===== src/rtl/tdm_pkg.sv =====
// Line format shared by tdm_encoder and tdm_decoder: three MSB-first words per frame,
// sync asserted on the first bit of each frame.
package tdm_pkg;

    localparam int WIDTH        = 8;
    localparam int NUM_CHANNELS = 3;
    localparam int FRAME_BITS   = NUM_CHANNELS * WIDTH;

    typedef enum logic [1:0] {
        HUNT    = 2'd0,
        ACQUIRE = 2'd1,
        LOCKED  = 2'd2
    } tdm_state_e;

endpackage


===== src/rtl/tdm_frame_counter.sv =====
// Bit-position counter for one TDM frame: wraps at FRAME_BITS-1, restarts at 1 when
// the current bit is taken as a new frame start, and can be frozen.
module tdm_frame_counter #(
    parameter int FRAME_BITS = 24
) (
    input  logic                          clk,
    input  logic                          rst,
    input  logic                          restart,
    input  logic                          hold,
    output logic [$clog2(FRAME_BITS)-1:0] idx,
    output logic                          is_first,
    output logic                          is_last
);

    localparam int IDX_W = $clog2(FRAME_BITS);
    localparam logic [IDX_W-1:0] LAST = IDX_W'(FRAME_BITS - 1);

    always_ff @(posedge clk) begin
        if (rst)
            idx <= '0;
        else if (restart)
            idx <= IDX_W'(1);
        else if (hold)
            idx <= idx;
        else if (idx == LAST)
            idx <= '0;
        else
            idx <= idx + IDX_W'(1);
    end

    assign is_first = (idx == '0);
    assign is_last  = (idx == LAST);

endmodule


===== src/rtl/tdm_decoder.sv =====
// TDM receiver: aligns to sync, deserialises a frame and publishes all three
// channel words together once the final bit of a clean frame arrives.
module tdm_decoder #(
    parameter int WIDTH = tdm_pkg::WIDTH
) (
    input  logic             clk,
    input  logic             rst,
    input  logic             serial_in,
    input  logic             sync_in,
    output logic [WIDTH-1:0] channel1,
    output logic [WIDTH-1:0] channel2,
    output logic [WIDTH-1:0] channel3,
    output logic             frame_valid,
    output logic             locked,
    output logic             frame_error
);

    import tdm_pkg::*;

    localparam int FB    = 3 * WIDTH;
    localparam int IDX_W = $clog2(FB);

    tdm_state_e       state, next_state;
    logic [IDX_W-1:0] idx;
    logic             is_first, is_last;
    logic             cnt_restart, cnt_hold, frame_done, sync_err;
    logic [FB-2:0]    sreg;
    logic [FB-1:0]    frame;

    tdm_frame_counter #(.FRAME_BITS(FB)) u_cnt (
        .clk      (clk),
        .rst      (rst),
        .restart  (cnt_restart),
        .hold     (cnt_hold),
        .idx      (idx),
        .is_first (is_first),
        .is_last  (is_last)
    );

    always_ff @(posedge clk) begin
        if (rst)
            state <= HUNT;
        else
            state <= next_state;
    end

    always_comb begin
        next_state  = state;
        cnt_restart = 1'b0;
        cnt_hold    = 1'b0;
        frame_done  = 1'b0;
        sync_err    = 1'b0;
        case (state)
            HUNT: begin
                if (sync_in) begin
                    cnt_restart = 1'b1;
                    next_state  = ACQUIRE;
                end else begin
                    cnt_hold = 1'b1;
                end
            end
            ACQUIRE, LOCKED: begin
                if (sync_in && !is_first) begin
                    // Misplaced sync wins: realign on this bit.
                    sync_err    = 1'b1;
                    cnt_restart = 1'b1;
                    next_state  = ACQUIRE;
                end else if (!sync_in && is_first && state == LOCKED) begin
                    sync_err   = 1'b1;
                    cnt_hold   = 1'b1;
                    next_state = HUNT;
                end else if (is_last) begin
                    frame_done = 1'b1;
                    next_state = LOCKED;
                end
            end
            default: next_state = HUNT;
        endcase
    end

    // Only FB-1 bits are stored; the final bit is taken straight from the line.
    always_ff @(posedge clk) begin
        if (rst)
            sreg <= '0;
        else if (cnt_restart)
            sreg <= {{(FB-2){1'b0}}, serial_in};
        else if (state != HUNT && !cnt_hold)
            sreg <= {sreg[FB-3:0], serial_in};
    end

    assign frame = {sreg, serial_in};

    always_ff @(posedge clk) begin
        if (rst) begin
            channel1    <= '0;
            channel2    <= '0;
            channel3    <= '0;
            frame_valid <= 1'b0;
            frame_error <= 1'b0;
        end else begin
            frame_valid <= frame_done;
            frame_error <= sync_err;
            if (frame_done) begin
                channel1 <= frame[FB-1 -: WIDTH];
                channel2 <= frame[FB-1-WIDTH -: WIDTH];
                channel3 <= frame[WIDTH-1:0];
            end
        end
    end

    assign locked = (state == LOCKED);

endmodule


===== config.mk =====
export PLATFORM = asap7
export DESIGN_NAME = tdm_decoder
export DESIGN_NICKNAME = d
export VERILOG_FILES = /design/src/rtl/tdm_pkg.sv /design/src/rtl/tdm_frame_counter.sv /design/src/rtl/tdm_decoder.sv
export SDC_FILE = /design/constraint.sdc
export NUM_CORES = 1
export LEC_CHECK = 0
export BUFFER_PORTS_ARGS = -buffer_cell BUFx2_ASAP7_75t_R
export CORE_ASPECT_RATIO = 1.4
export CORE_MARGIN = 3
export CORE_UTILIZATION = 23
export CORNER = WC
export DETAILED_ROUTE_END_ITERATION = 16
export GPL_TIMING_DRIVEN = 0
export PLACE_DENSITY = 0.4
export SLEW_MARGIN = 20
export SYNTH_ARGS = -nofsm -noshare
export SYNTH_HDL_FRONTEND = slang
export SYNTH_SLANG_ARGS = --single-unit

===== constraint.sdc =====
# times in ps, capacitances in fF
create_clock -name clk -period 450 [get_ports clk]
set_input_delay 67.5 -clock clk [delete_from_list [all_inputs] [get_ports clk]]
set_output_delay 67.5 -clock clk [all_outputs]
set_load 2 [all_outputs]

# ---- Word level (Yosys, flattened, before mapping)
# Cells that the tools add are included.
dict set report totals {
  regBits 56
  latchBits 0
  ramBits 0
  mem_bits_ro 0
  in_bits 4
  output_inout_bits 27
  n_memories 0
}
dict set report op_classes {
  add_sub_neg 1
  multipliers 0
  div 0
  order_cmp 0
  eq_ne 6
  shifts 0
  n_mux 22
  n_bitwise 1
  reduce_logical 15
}
# cell n
set ops {}
lappend ops {{1-bit 2-to-1 mux} 14}
lappend ops {{2-bit 2-to-1 mux} 4}
lappend ops {{2-bit OR reduction} 3}
lappend ops {{5-bit by 1-bit adder with 5-bit output, second input constant} 1}
lappend ops {{5-bit equality test, second input constant} 1}
lappend ops {{5-bit logical NOT} 1}
lappend ops {{5-bit 2-to-1 mux} 1}
lappend ops {{1-bit logical AND} 4}
lappend ops {{2-bit != test, second input constant} 2}
lappend ops {{4-bit != test, second input constant} 1}
lappend ops {{1-bit one-hot mux with 2 select lines} 2}
lappend ops {{2-bit one-hot mux with 2 select lines} 1}
lappend ops {{2-bit nonzero test} 2}
lappend ops {{1-bit logical NOT} 3}
lappend ops {{2-bit by 1-bit equality test with 1-bit output, second input constant} 1}
lappend ops {{2-bit equality test, second input constant} 1}
lappend ops {{2-bit logical NOT} 1}
lappend ops {{2-bit AND reduction} 1}
lappend ops {{1-bit inverter} 1}

# ---- Longest topological paths before layout
# Gate-level depths: netlist of run 1.
dict set report depth {
  depth_word 10
  depth_mapped 7
}

# ---- Hierarchy
# A second synthesis of run 1 with hierarchy kept.
dict set report hier_totals {
  cells_unflattened 253
  area_unflattened_um2 37.529
}
# mod instances cells_each area_each_um2 seq_area_each_um2
set modules_own_cells {}
lappend modules_own_cells {tdm_decoder 1 223 33.942 14.872}
lappend modules_own_cells {tdm_frame_counter 1 30 3.587 1.458}

# ---- Least setup slack after synthesis of run 1
# No wires, ideal clock.
dict set report synth_timing {
  path_kind {register to register}
  startpoint {reg u_cnt.idx[0]}
  endpoint {reg sreg[16]}
  setup_ps 27.3
  t_arrival_ps 378.2
  required_ps 422.7
  path_slack_ps 44.5
  stages_incl_launch_ff 7
  n_path_buf 2
  period_less_slack_ps 405.5
  cell_sequence {DFFHQNx1 AND5x2 MAJx2 OA21x2 BUFx3 OA211x2 BUFx3}
}
dict set report synth_via {
  elab_chain_cells 8
  word_cells_on_any_way 13
  classes_between {5 x mux; 8 x reduce/logical}
}
# item line
set synth_rtl {}
lappend synth_rtl {{start, declared} tdm_frame_counter.sv:10} ;# output logic [$clog2(FRAME_BITS)-1:0] idx,
lappend synth_rtl {{start signal, assigned} tdm_frame_counter.sv:24} ;# idx <= idx;
lappend synth_rtl {{start signal, assigned} tdm_frame_counter.sv:28} ;# idx <= idx + IDX_W'(1);
lappend synth_rtl {{5-bit logical NOT (*)} tdm_frame_counter.sv:31} ;# assign is_first = (idx == '0);
lappend synth_rtl {{1-bit logical AND (2 in a row)} tdm_decoder.sv:68} ;# end else if (!sync_in && is_first && state == LOCKED) begin
lappend synth_rtl {{1-bit 2-to-1 mux} tdm_decoder.sv:68}
lappend synth_rtl {{1-bit 2-to-1 mux} tdm_decoder.sv:63} ;# if (sync_in && !is_first) begin
lappend synth_rtl {{1-bit one-hot mux with 2 select lines} tdm_decoder.sv:53} ;# case (state)
lappend synth_rtl {{1-bit logical NOT} tdm_decoder.sv:87} ;# else if (state != HUNT && !cnt_hold)
lappend synth_rtl {{1-bit logical AND} tdm_decoder.sv:87}
lappend synth_rtl {{end signal, assigned} tdm_decoder.sv:86} ;# sreg <= {{(FB-2){1'b0}}, serial_in};
lappend synth_rtl {{end signal, assigned} tdm_decoder.sv:88} ;# sreg <= {sreg[FB-3:0], serial_in};
lappend synth_rtl {{end, declared} tdm_decoder.sv:27} ;# logic [FB-2:0] sreg;
# Every way passes the cells marked *; elsewhere a longest branch is shown, timed or not.
# A chain may end at the register's enable or synchronous reset.

# ---- Worst setup path in the final report of run 1
dict set report layout_timing {
  startpoint {reg u_cnt.idx[0]}
  endpoint {reg sreg[17]}
}
# Same word-level chain as after synthesis.

==> run metrics, run 1 <==
status completed; DRC 0; Slew HR 61.2%; std cell rows 55; number of synthesized register bits 56; CP Max Fanout 10; CP required 519 ps; CP Capture Point sreg[17]$_SDFFE_PP0P_; Reg2Reg Depth 6; DRT M2 WL 304 µm; max_cap viols 0; largest net degree at the start of global routing 19; M3 wire length 397 µm; Hold Violations, Final 0; Ports 31; I/O Buffers 29; reg2reg start u_cnt.idx[0]$_SDFFE_PP0P_; worst reg2reg endpoint sreg[17]$_SDFFE_PP0P_; setup slack, reg-to-reg 18 ps; FMAX 2320 MHz; most common cell after layout, fill and taps aside BUFx2; H-tree depth 2; register area share after synthesis 42.1%; Reg clk slew, reported paths 50 ps; Fillers 789; core area 162 µm²; Final Power 216 µW; non-filler cells in the finished layout 440; Via-to-Cell Ratio 5.41; Pleak 605 nW; clock buffer depth 2; hpwl dp 579 µm; pwr dens 4760 nW/µm²; worst-margin pin slew 124 ps; Final TNS setup 0 ps; first-pass GRT wire length 1200 µm; mapped cell area 38.8 µm²; number of routed nets with antenna violations 0; die area 362 µm²; later-pin clock latency in the skew report 88 ps; # resized after CTS 0; topmost layer with routed signal wires M5; GP Congestion 0.496; synth unique cells 27; worst setup path start u_cnt.idx[0]$_SDFFE_PP0P_; Total Routing Usage GR 2.62%; hold buffer count at cts 0; hold_ws 12.0 ps; Syn Nets 292; critical path class flip-flop to flip-flop; final wirelength 777 µm; placed cells 427; M4 wire length 50 µm; crit path DAT 501 ps; nets@finish 333; drt wl/cell 1.77 µm; GR Overflow Total 0; Layout Skew 6.37 ps; Setup crit end kind flip-flop; Setup crit start kind flip-flop; ANT cells 0; CTS tree done; drt first pass iters 3; synthesized area per cell 0.135 µm²; clock sink count 56; Min-Delay Path Class input port to flip-flop; fin crit share 96.0%; Die Span X 17.0 µm; Synth warnings 1; Final Critical Period 432 ps; CTS buffer count 5; Slew Limit Fails 0; Max rail drop VDD 0.00132 V; Via Count 2381; drt initial violations 50; commonest non-fill, non-tap cells in the layout BUFx2 (61), INVx1 (56), DFFHQNx1 (56); layout cell share with drive strength beyond 1 45.8%; Chip Height 21.4 µm; CTS root buf BUFx4; initial cell density of the core 23.9%; RSZ-0062 raised after global routing no; synth-to-layout area growth 17.1%; vias in the first global route 2189; final setup fails 0; cell count after synthesis 288
[worst min-delay path by stage]
stage | slack (ps) | cells after the start | from | to
floorplan | 82 | 1 | channel3[0]$_SDFFE_PP0P_ | channel3[0]$_SDFFE_PP0P_
global placement | 85 | 1 | channel2[0]$_SDFFE_PP0P_ | channel2[0]$_SDFFE_PP0P_
detailed placement | 85 | 1 | channel2[5]$_SDFFE_PP0P_ | channel2[5]$_SDFFE_PP0P_
CTS | 12 | 2 | rst | channel3[4]$_SDFFE_PP0P_
global route | 10 | 2 | rst | channel3[1]$_SDFFE_PP0P_
finish | 12 | 2 | rst | channel3[4]$_SDFFE_PP0P_
[metrics by stage]
stage	util, %	instance area [µm²]	worst slack, ps
final	28.0	45.4	18.2
after global routing	28.0	45.4	2.18
after CTS	27.8	45.0	5.91
after detailed placement	27.2	44.1	11.2
after global placement	27.2	44.1	12.8
after floorplan	-	38.8	44.5
[report_power, final]
group	internal, mW	switching [mW]
Clock	0.0258	0.0401
Combinational	0.0133	0.0138
Sequential	0.120	0.00286
[metal layers]
| layer | vias to the layer above | track usage, % |
|---|---|---|
| M7 | - | 0 |
| M6 | 0 | 0 |
| M5 | 0 | 0.820 |
| M4 | 21 | 1.15 |
| M3 | 50 | 5.28 |
| M2 | 1285 | 5.43 |
| M1 | 1025 | - |
[worst max-delay path, stage by stage (launching register included)]
cell and delay, ps:
DFFHQNx1 110, AND5x2 89, MAJx2 50, OA21x2 48, BUFx3 47, OA211x2 43
BUFx3 24
[layout make-up]
type	instances	area, µm²	share of cell area [%]
inverters	56	2.45	5.40
multi-input cells	134	16.5	36.3
clock buffers	6	0.714	1.57
flip-flops and latches	56	16.3	36.0
plain buffers	42	3.51	7.74
clock inverters	2	0.219	0.482
well taps	110	3.21	7.07
repair buffers	34	2.48	5.46
[state kept, by name, indices dropped and copies added (netlist names)]
| name | count |
|---|---|
| channel1 | 8 |
| channel2 | 8 |
| channel3 | 8 |
| frame_error | 1 |
| frame_valid | 1 |
| sreg | 23 |
| state | 2 |
| u_cnt.idx | 5 |
[Yosys cell counts (all sizes together)]
cell / n / area share [%]
AO22: 2 / 0.68
XOR2: 1 / 0.41
AND2: 5 / 1.1
OA21: 7 / 1.8
NOR3: 2 / 1.2
DFFHQN: 56 / 42
MAJ: 1 / 0.34
OR2: 1 / 0.23
AND5: 1 / 0.75
INV: 56 / 6.3
OA211: 48 / 14
NOR2: 4 / 0.90
AND3: 3 / 0.68
NAND2: 23 / 5.2
OAI21: 3 / 0.90
OR4: 2 / 0.53
AO21: 2 / 0.45
AOI211: 25 / 11
AOI21: 1 / 0.30
AO31: 1 / 0.60
BUF: 42 / 9.1
XNOR2: 1 / 0.41
OR3: 1 / 0.23
[cells by family (layout without fill, tap and decap cells)]
logic type,after synthesis,after routing,share of synthesized area [%]
buffers and inverters,98,140,15.4
DFF,56,56,42.1
AOI/OAI and AO/OA,89,89,30.5
xor gates and xnor gates,2,2,0.828
and+or+nand+nor,42,42,10.8
adders and majority gates,1,1,0.339
[timing repair]
action                                  CTS  global route
endpoints found under the setup margin    0            18
hold endpoints to repair                  0             0
setup buffers                             0             5
Note: power is estimated with default switching activity, not from simulation.
==> run 2, diff against run 1 <==
- CORE_MARGIN: 3 -> unset
==> run metrics, run 2 (synthesis gave the netlist of run 1 again) <==
vias in the first global route 2366 (+8.1%); CTS root buf BUFx4; DRC 0 (unchanged); Total Routing Usage GR 4.18% (+1.6 points); status completed; most common cell after layout, fill and taps aside BUFx2; Via-to-Cell Ratio 5.41 (about the same); Min-Delay Path Class input port to flip-flop; Reg clk slew, reported paths 49 ps (-2 ps); largest net degree at the start of global routing 19 (unchanged); area occupied by multi-input gates 16.5 µm² (unchanged); FMAX 2320 MHz (+0.37%); clock buffer depth 2 (unchanged); Critical Path Slowest Stage Cell DFFHQNx1; critical path class flip-flop to flip-flop; nets@finish 332 (-0.30%); number of flip-flops in the largest register 23 (unchanged); final worst slack 19.8 ps (+1.60 ps); crit path DAT 499 ps (-2 ps); worst slack, placed 3.11 ps (-8.12 ps); H-tree depth 2 (unchanged); number of routed nets with antenna violations 0 (unchanged); clock sink count 56 (unchanged); Setup crit start kind flip-flop; Slew Limit Fails 0 (unchanged); later-pin clock latency in the skew report 88 ps (about the same); CP required 519 ps (about the same); commonest non-fill, non-tap cells in the layout BUFx2 (60), INVx1 (56), DFFHQNx1 (56); layout cell share with drive strength beyond 1 45.6% (-0.16 points); Pleak 604 nW (-0.15%); GP Congestion 0.487 (-2.0%); Layout Skew 6.25 ps (-0.119 ps); CTS buffer count 5 (unchanged); Largest Register sreg; worst path cell trace AND5x2, MAJx2, OA21x2, BUFx3, OA211x2, BUFx2; Fillers 758 (-3.9%); Chip Height 17.4 µm (-19%); I/O Buffers 29 (unchanged); CTS tree done; std cell rows 56 (+1.8%); fin crit share 95.6% (-0.36 points); initial cell density of the core 23.5% (-0.43 points); pwr dens 4760 nW/µm² (about the same); final setup fails 0 (unchanged); Slew HR 60.7% (-0.48 points); ANT cells 0 (unchanged); hpwl dp 518 µm (-10%); drt wl/cell 1.67 µm (-5.6%); FF+latch area 16.3 µm² (unchanged); Final Critical Period 430 ps (-1.60 ps); drt initial violations 51 (+2.0%); Max stage delay on crit path 106 ps (-4 ps); Hold Violations, Final 0 (unchanged); Final TNS setup 0 ps (unchanged); drt first pass iters 4 (+1); synth-to-layout area growth 17.0% (about the same); Final Power 216 µW (about the same); Die Span X 13.0 µm (-24%); first-pass GRT wire length 1180 µm (-1.3%); RSZ-0062 raised after global routing no; Setup crit end kind flip-flop; die area 225 µm² (-38%); CP Max Fanout 10 (unchanged); Via Count 2387 (+0.25%); Max rail drop VDD 0.00154 V (+17%); core area 165 µm² (+1.8%); GR Overflow Total 0 (unchanged); worst-margin pin slew 126 ps (+1.53 ps); max_cap viols 0 (unchanged); hold buffer count at cts 0 (unchanged); final wirelength 735 µm (-5.4%); Ports 31 (unchanged)
run 2: worst paths after layout:
path / start / endpoint / slack (ps) / depth (start not counted)
max reg2reg: u_cnt.idx[2]$_SDFFE_PP0N_ / sreg[8]$_SDFFE_PP0P_ / 20 / 6
min: rst / channel3[1]$_SDFFE_PP0P_ / 12 / 2
min reg2reg: channel2[7]$_SDFFE_PP0P_ / channel2[7]$_SDFFE_PP0P_ / 85 / 1
max: u_cnt.idx[2]$_SDFFE_PP0N_ / sreg[8]$_SDFFE_PP0P_ / 20 / 6
run 2: critical path, delay by kind of cell, from the launching register on:
| family | cells | cell delay (ps) |
|---|---|---|
| AO/OA/AOI/OAI | 2 | 90 |
| adder cells (fa/ha/maj) | 1 | 51 |
| buffers and inverters | 2 | 71 |
| flip-flops | 1 | 106 |
| AND/OR/NAND/NOR | 1 | 92 |
run 2: power breakdown:
group          switching [mW]  internal [mW]
Combinational          0.0141         0.0131
Clock                  0.0400         0.0258
Sequential            0.00276          0.120
Total                  0.0569          0.159
run 2: area by class of cell:
cell class / count / area share, %
inverter: 56 / 5.40
sequential: 56 / 36.0
clock inverter: 2 / 0.482
buffer: 42 / 7.75
tap: 112 / 7.20
clock buffer: 6 / 1.58
timing repair buffer: 33 / 5.30
multi-input combinational: 134 / 36.3
run 2: stage by stage:
step	utilization (%)	cell area, µm²	hold WS [ps]	std cells
2_1_floorplan	-	38.8	82.5	288
3_3_place_gp	26.8	44.1	85.2	429
3_5_place_dp	26.8	44.1	84.8	429
4_1_cts	27.4	45.1	11.7	438
5_1_grt	27.5	45.4	10.2	441
6_report	27.5	45.4	11.9	441
run 2: per-layer routing:
| metal | vias up | global-route usage, % | wire length [µm] |
|---|---|---|---|
| M1 | 1023 | - | - |
| M3 | 69 | 8.70 | 371 |
| M2 | 1273 | 8.92 | 305 |
| M4 | 22 | 1.07 | 33 |
| M7 | - | 0 | 0 |
| M6 | 0 | 0 | 0 |
| M5 | 0 | 1.66 | 25 |
run 2: timing repair:
item | 4_1_cts | 5_1_grt
pin swaps | 0 | 0
setup endpoints to repair | 6 | 16
setup buffers | 1 | 3
gates resized for setup | 0 | 0
==> run 3, diff against run 2 <==
- ABC_AREA: unset -> 1
==> run metrics, run 3 <==
final worst slack 17.3 ps (-2.51 ps); Max rail drop VDD 0.00136 V (-11%); clock sink count 56 (unchanged); Setup crit end kind flip-flop; FMAX 2310 MHz (-0.58%); fin crit share 96.2% (+0.56 points); GR Overflow Total 0 (unchanged); worst-margin pin slew 100 ps (-25.5 ps); die area 252 µm² (+12%); largest net degree at the start of global routing 18 (-1); later-pin clock latency in the skew report 89 ps (about the same); most common cell after layout, fill and taps aside INVx1; RSZ-0062 raised after global routing no; synth unique cells 24 (-11%); hpwl dp 601 µm (+16%); final wirelength 808 µm (+9.9%); GP Congestion 0.495 (+1.8%); Min-Delay Path Class input port to flip-flop; Via Count 2650 (+11%); worst slack, placed 0.0000278 ps (-3.11 ps); Slew Limit Fails 0 (unchanged); vias in the first global route 2615 (+11%); Final Critical Period 433 ps (+2.51 ps); Die Span X 13.7 µm (+5.6%); mapped cell area 44.1 µm² (+14%); number of synthesized register bits 56 (unchanged); first-pass GRT wire length 1330 µm (+12%); fraction of post-synthesis cell area in the top cell type by area 37.0% (-5.1 points); CP required 516 ps (-3 ps); cell count after synthesis 335 (+16%); dpl cell area 49.7 µm² (+13%); synth-to-layout area growth 17.0% (about the same); Layout Skew 7.07 ps (+0.821 ps); count leader, synth INVx1; Total Routing Usage GR 4.14% (-0.039 points); Hold Violations, Final 0 (unchanged); pwr dens 4930 nW/µm² (+3.5%); core area 189 µm² (+15%); initial cell density of the core 23.3% (-0.17 points); DRC 0 (unchanged); Synth warnings 1 (unchanged); Chip Height 18.4 µm (+5.9%); drt first pass iters 3 (-1); Synth Flop Type DFFHQNx1; max_cap viols 0 (unchanged); CTS buffer count 5 (unchanged); Area contributors post-synth DFFHQNx1 (37%), AOI21x1 (13%), OAI21x1 (13%), NAND3x1 (9.1%), INVx1 (6.1%); number of flip-flops in the largest register 23 (unchanged); asr flop ratio synth 0% (unchanged); layout cell share with drive strength beyond 1 22.4% (-23 points); drt initial violations 15 (-71%); std cell rows 60 (+7.1%); Pleak 596 nW (-1.3%); CP Max Fanout 10 (unchanged); status completed; crit path DAT 499 ps (about the same); CTS tree done; post-layout instance area 51.6 µm² (+14%); Final Power 254 µW (+18%); ANT cells 0 (unchanged); Final TNS setup 0 ps (unchanged); number of routed nets with antenna violations 0 (unchanged); Via-to-Cell Ratio 5.31 (-1.9%); register area share after synthesis 37.0% (-5.1 points); synthesized area per cell 0.132 µm² (-2.2%); CTS root buf BUFx4; critical path class flip-flop to flip-flop; top cells by count, synth INVx1 (61), DFFHQNx1 (56), AOI21x1 (51), OAI21x1 (51), NAND2x1 (28); H-tree depth 2 (unchanged); commonest non-fill, non-tap cells in the layout INVx1 (61), DFFHQNx1 (55), OAI21x1 (51), AOI21x1 (51), BUFx2 (44); nets@finish 382 (+15%); Setup crit start kind flip-flop; Largest Register sreg; clock buffer depth 2 (unchanged); Syn Nets 339 (+16%); final setup fails 0 (unchanged); I/O Buffers 29 (unchanged); post-synth top area cell DFFHQNx1; Reg clk slew, reported paths 48 ps (about the same); Ports 31 (unchanged); Slew HR 68.7% (+8.0 points); drt wl/cell 1.62 µm (-2.8%)
## run 3: path summary, 6_finish.rpt
check                             endpoint  depth (start not counted)                startpoint  slack, ps
hold reg to reg   channel1[0]$_SDFFE_PP0P_                          3  channel1[0]$_SDFFE_PP0P_         92
setup / recovery     sreg[10]$_SDFFE_PP0P_                          7     state[0]$_SDFFE_PP0P_         17
hold / removal    channel3[0]$_SDFFE_PP0P_                          2                       rst         11
setup reg to reg     sreg[10]$_SDFFE_PP0P_                          7     state[0]$_SDFFE_PP0P_         17
## run 3: area by class of cell
cell class	count	area (µm²)
multi-input combinational	192	22.3
tap	120	3.50
timing repair buffer	36	2.70
sequential	56	16.3
inverter	66	3.09
clock buffer	7	1.02
buffer	21	2.54
clock inverter	1	0.102
fill	913	137
## run 3: power breakdown
group	internal (mW)	leakage (nW)	switching, mW
clock	0.0362	20.9	0.0394
sequential	0.117	142	0.00144
combinational	0.0190	433	0.0406
total	0.172	596	0.0814
## run 3: stage by stage
| stage | util, % | instances | hold WS [ps] |
|---|---|---|---|
| 2_1_floorplan | - | 335 | 76.7 |
| 3_3_place_gp | 26.3 | 484 | 92.4 |
| 3_5_place_dp | 26.3 | 484 | 92.8 |
| 4_1_cts | 27.1 | 495 | 8.74 |
| 5_1_grt | 27.3 | 499 | 5.77 |
| 6_report | 27.3 | 499 | 11.4 |
## run 3: kinds of logic after synthesis
kind of cell / Yosys count / synth area share (%)
AO/OA/AOI/OAI: 109 / 28.4
XOR/XNOR: 2 / 0.728
buffers and inverters: 87 / 12.6
flip-flops: 56 / 37.0
AND/OR/NAND/NOR: 81 / 21.2
## run 3: repair_timing
action | 4_1_cts | 5_1_grt
setup endpoints to repair | 20 | 40
setup buffers | 3 | 4
hold buffers | 0 | 0
gates resized for setup | 1 | 5
pin swaps | 1 | 1
## run 3: worst max-delay path, stage by stage (launching register included)
cell	delay, ps
DFFHQNx1	105
BUFx2	43
XNOR2x2	57
NOR2x1	30
OAI21x1	36
NAND2x2	45
BUFx3	64
AOI21x1	25
## run 3: metal layers
layer | routed length [µm] | track usage [%]
M7 | 0 | 0
M6 | 0 | 0
M5 | 24 | 1.39
M4 | 29 | 1.33
M3 | 392 | 8.17
M2 | 362 | 9.33
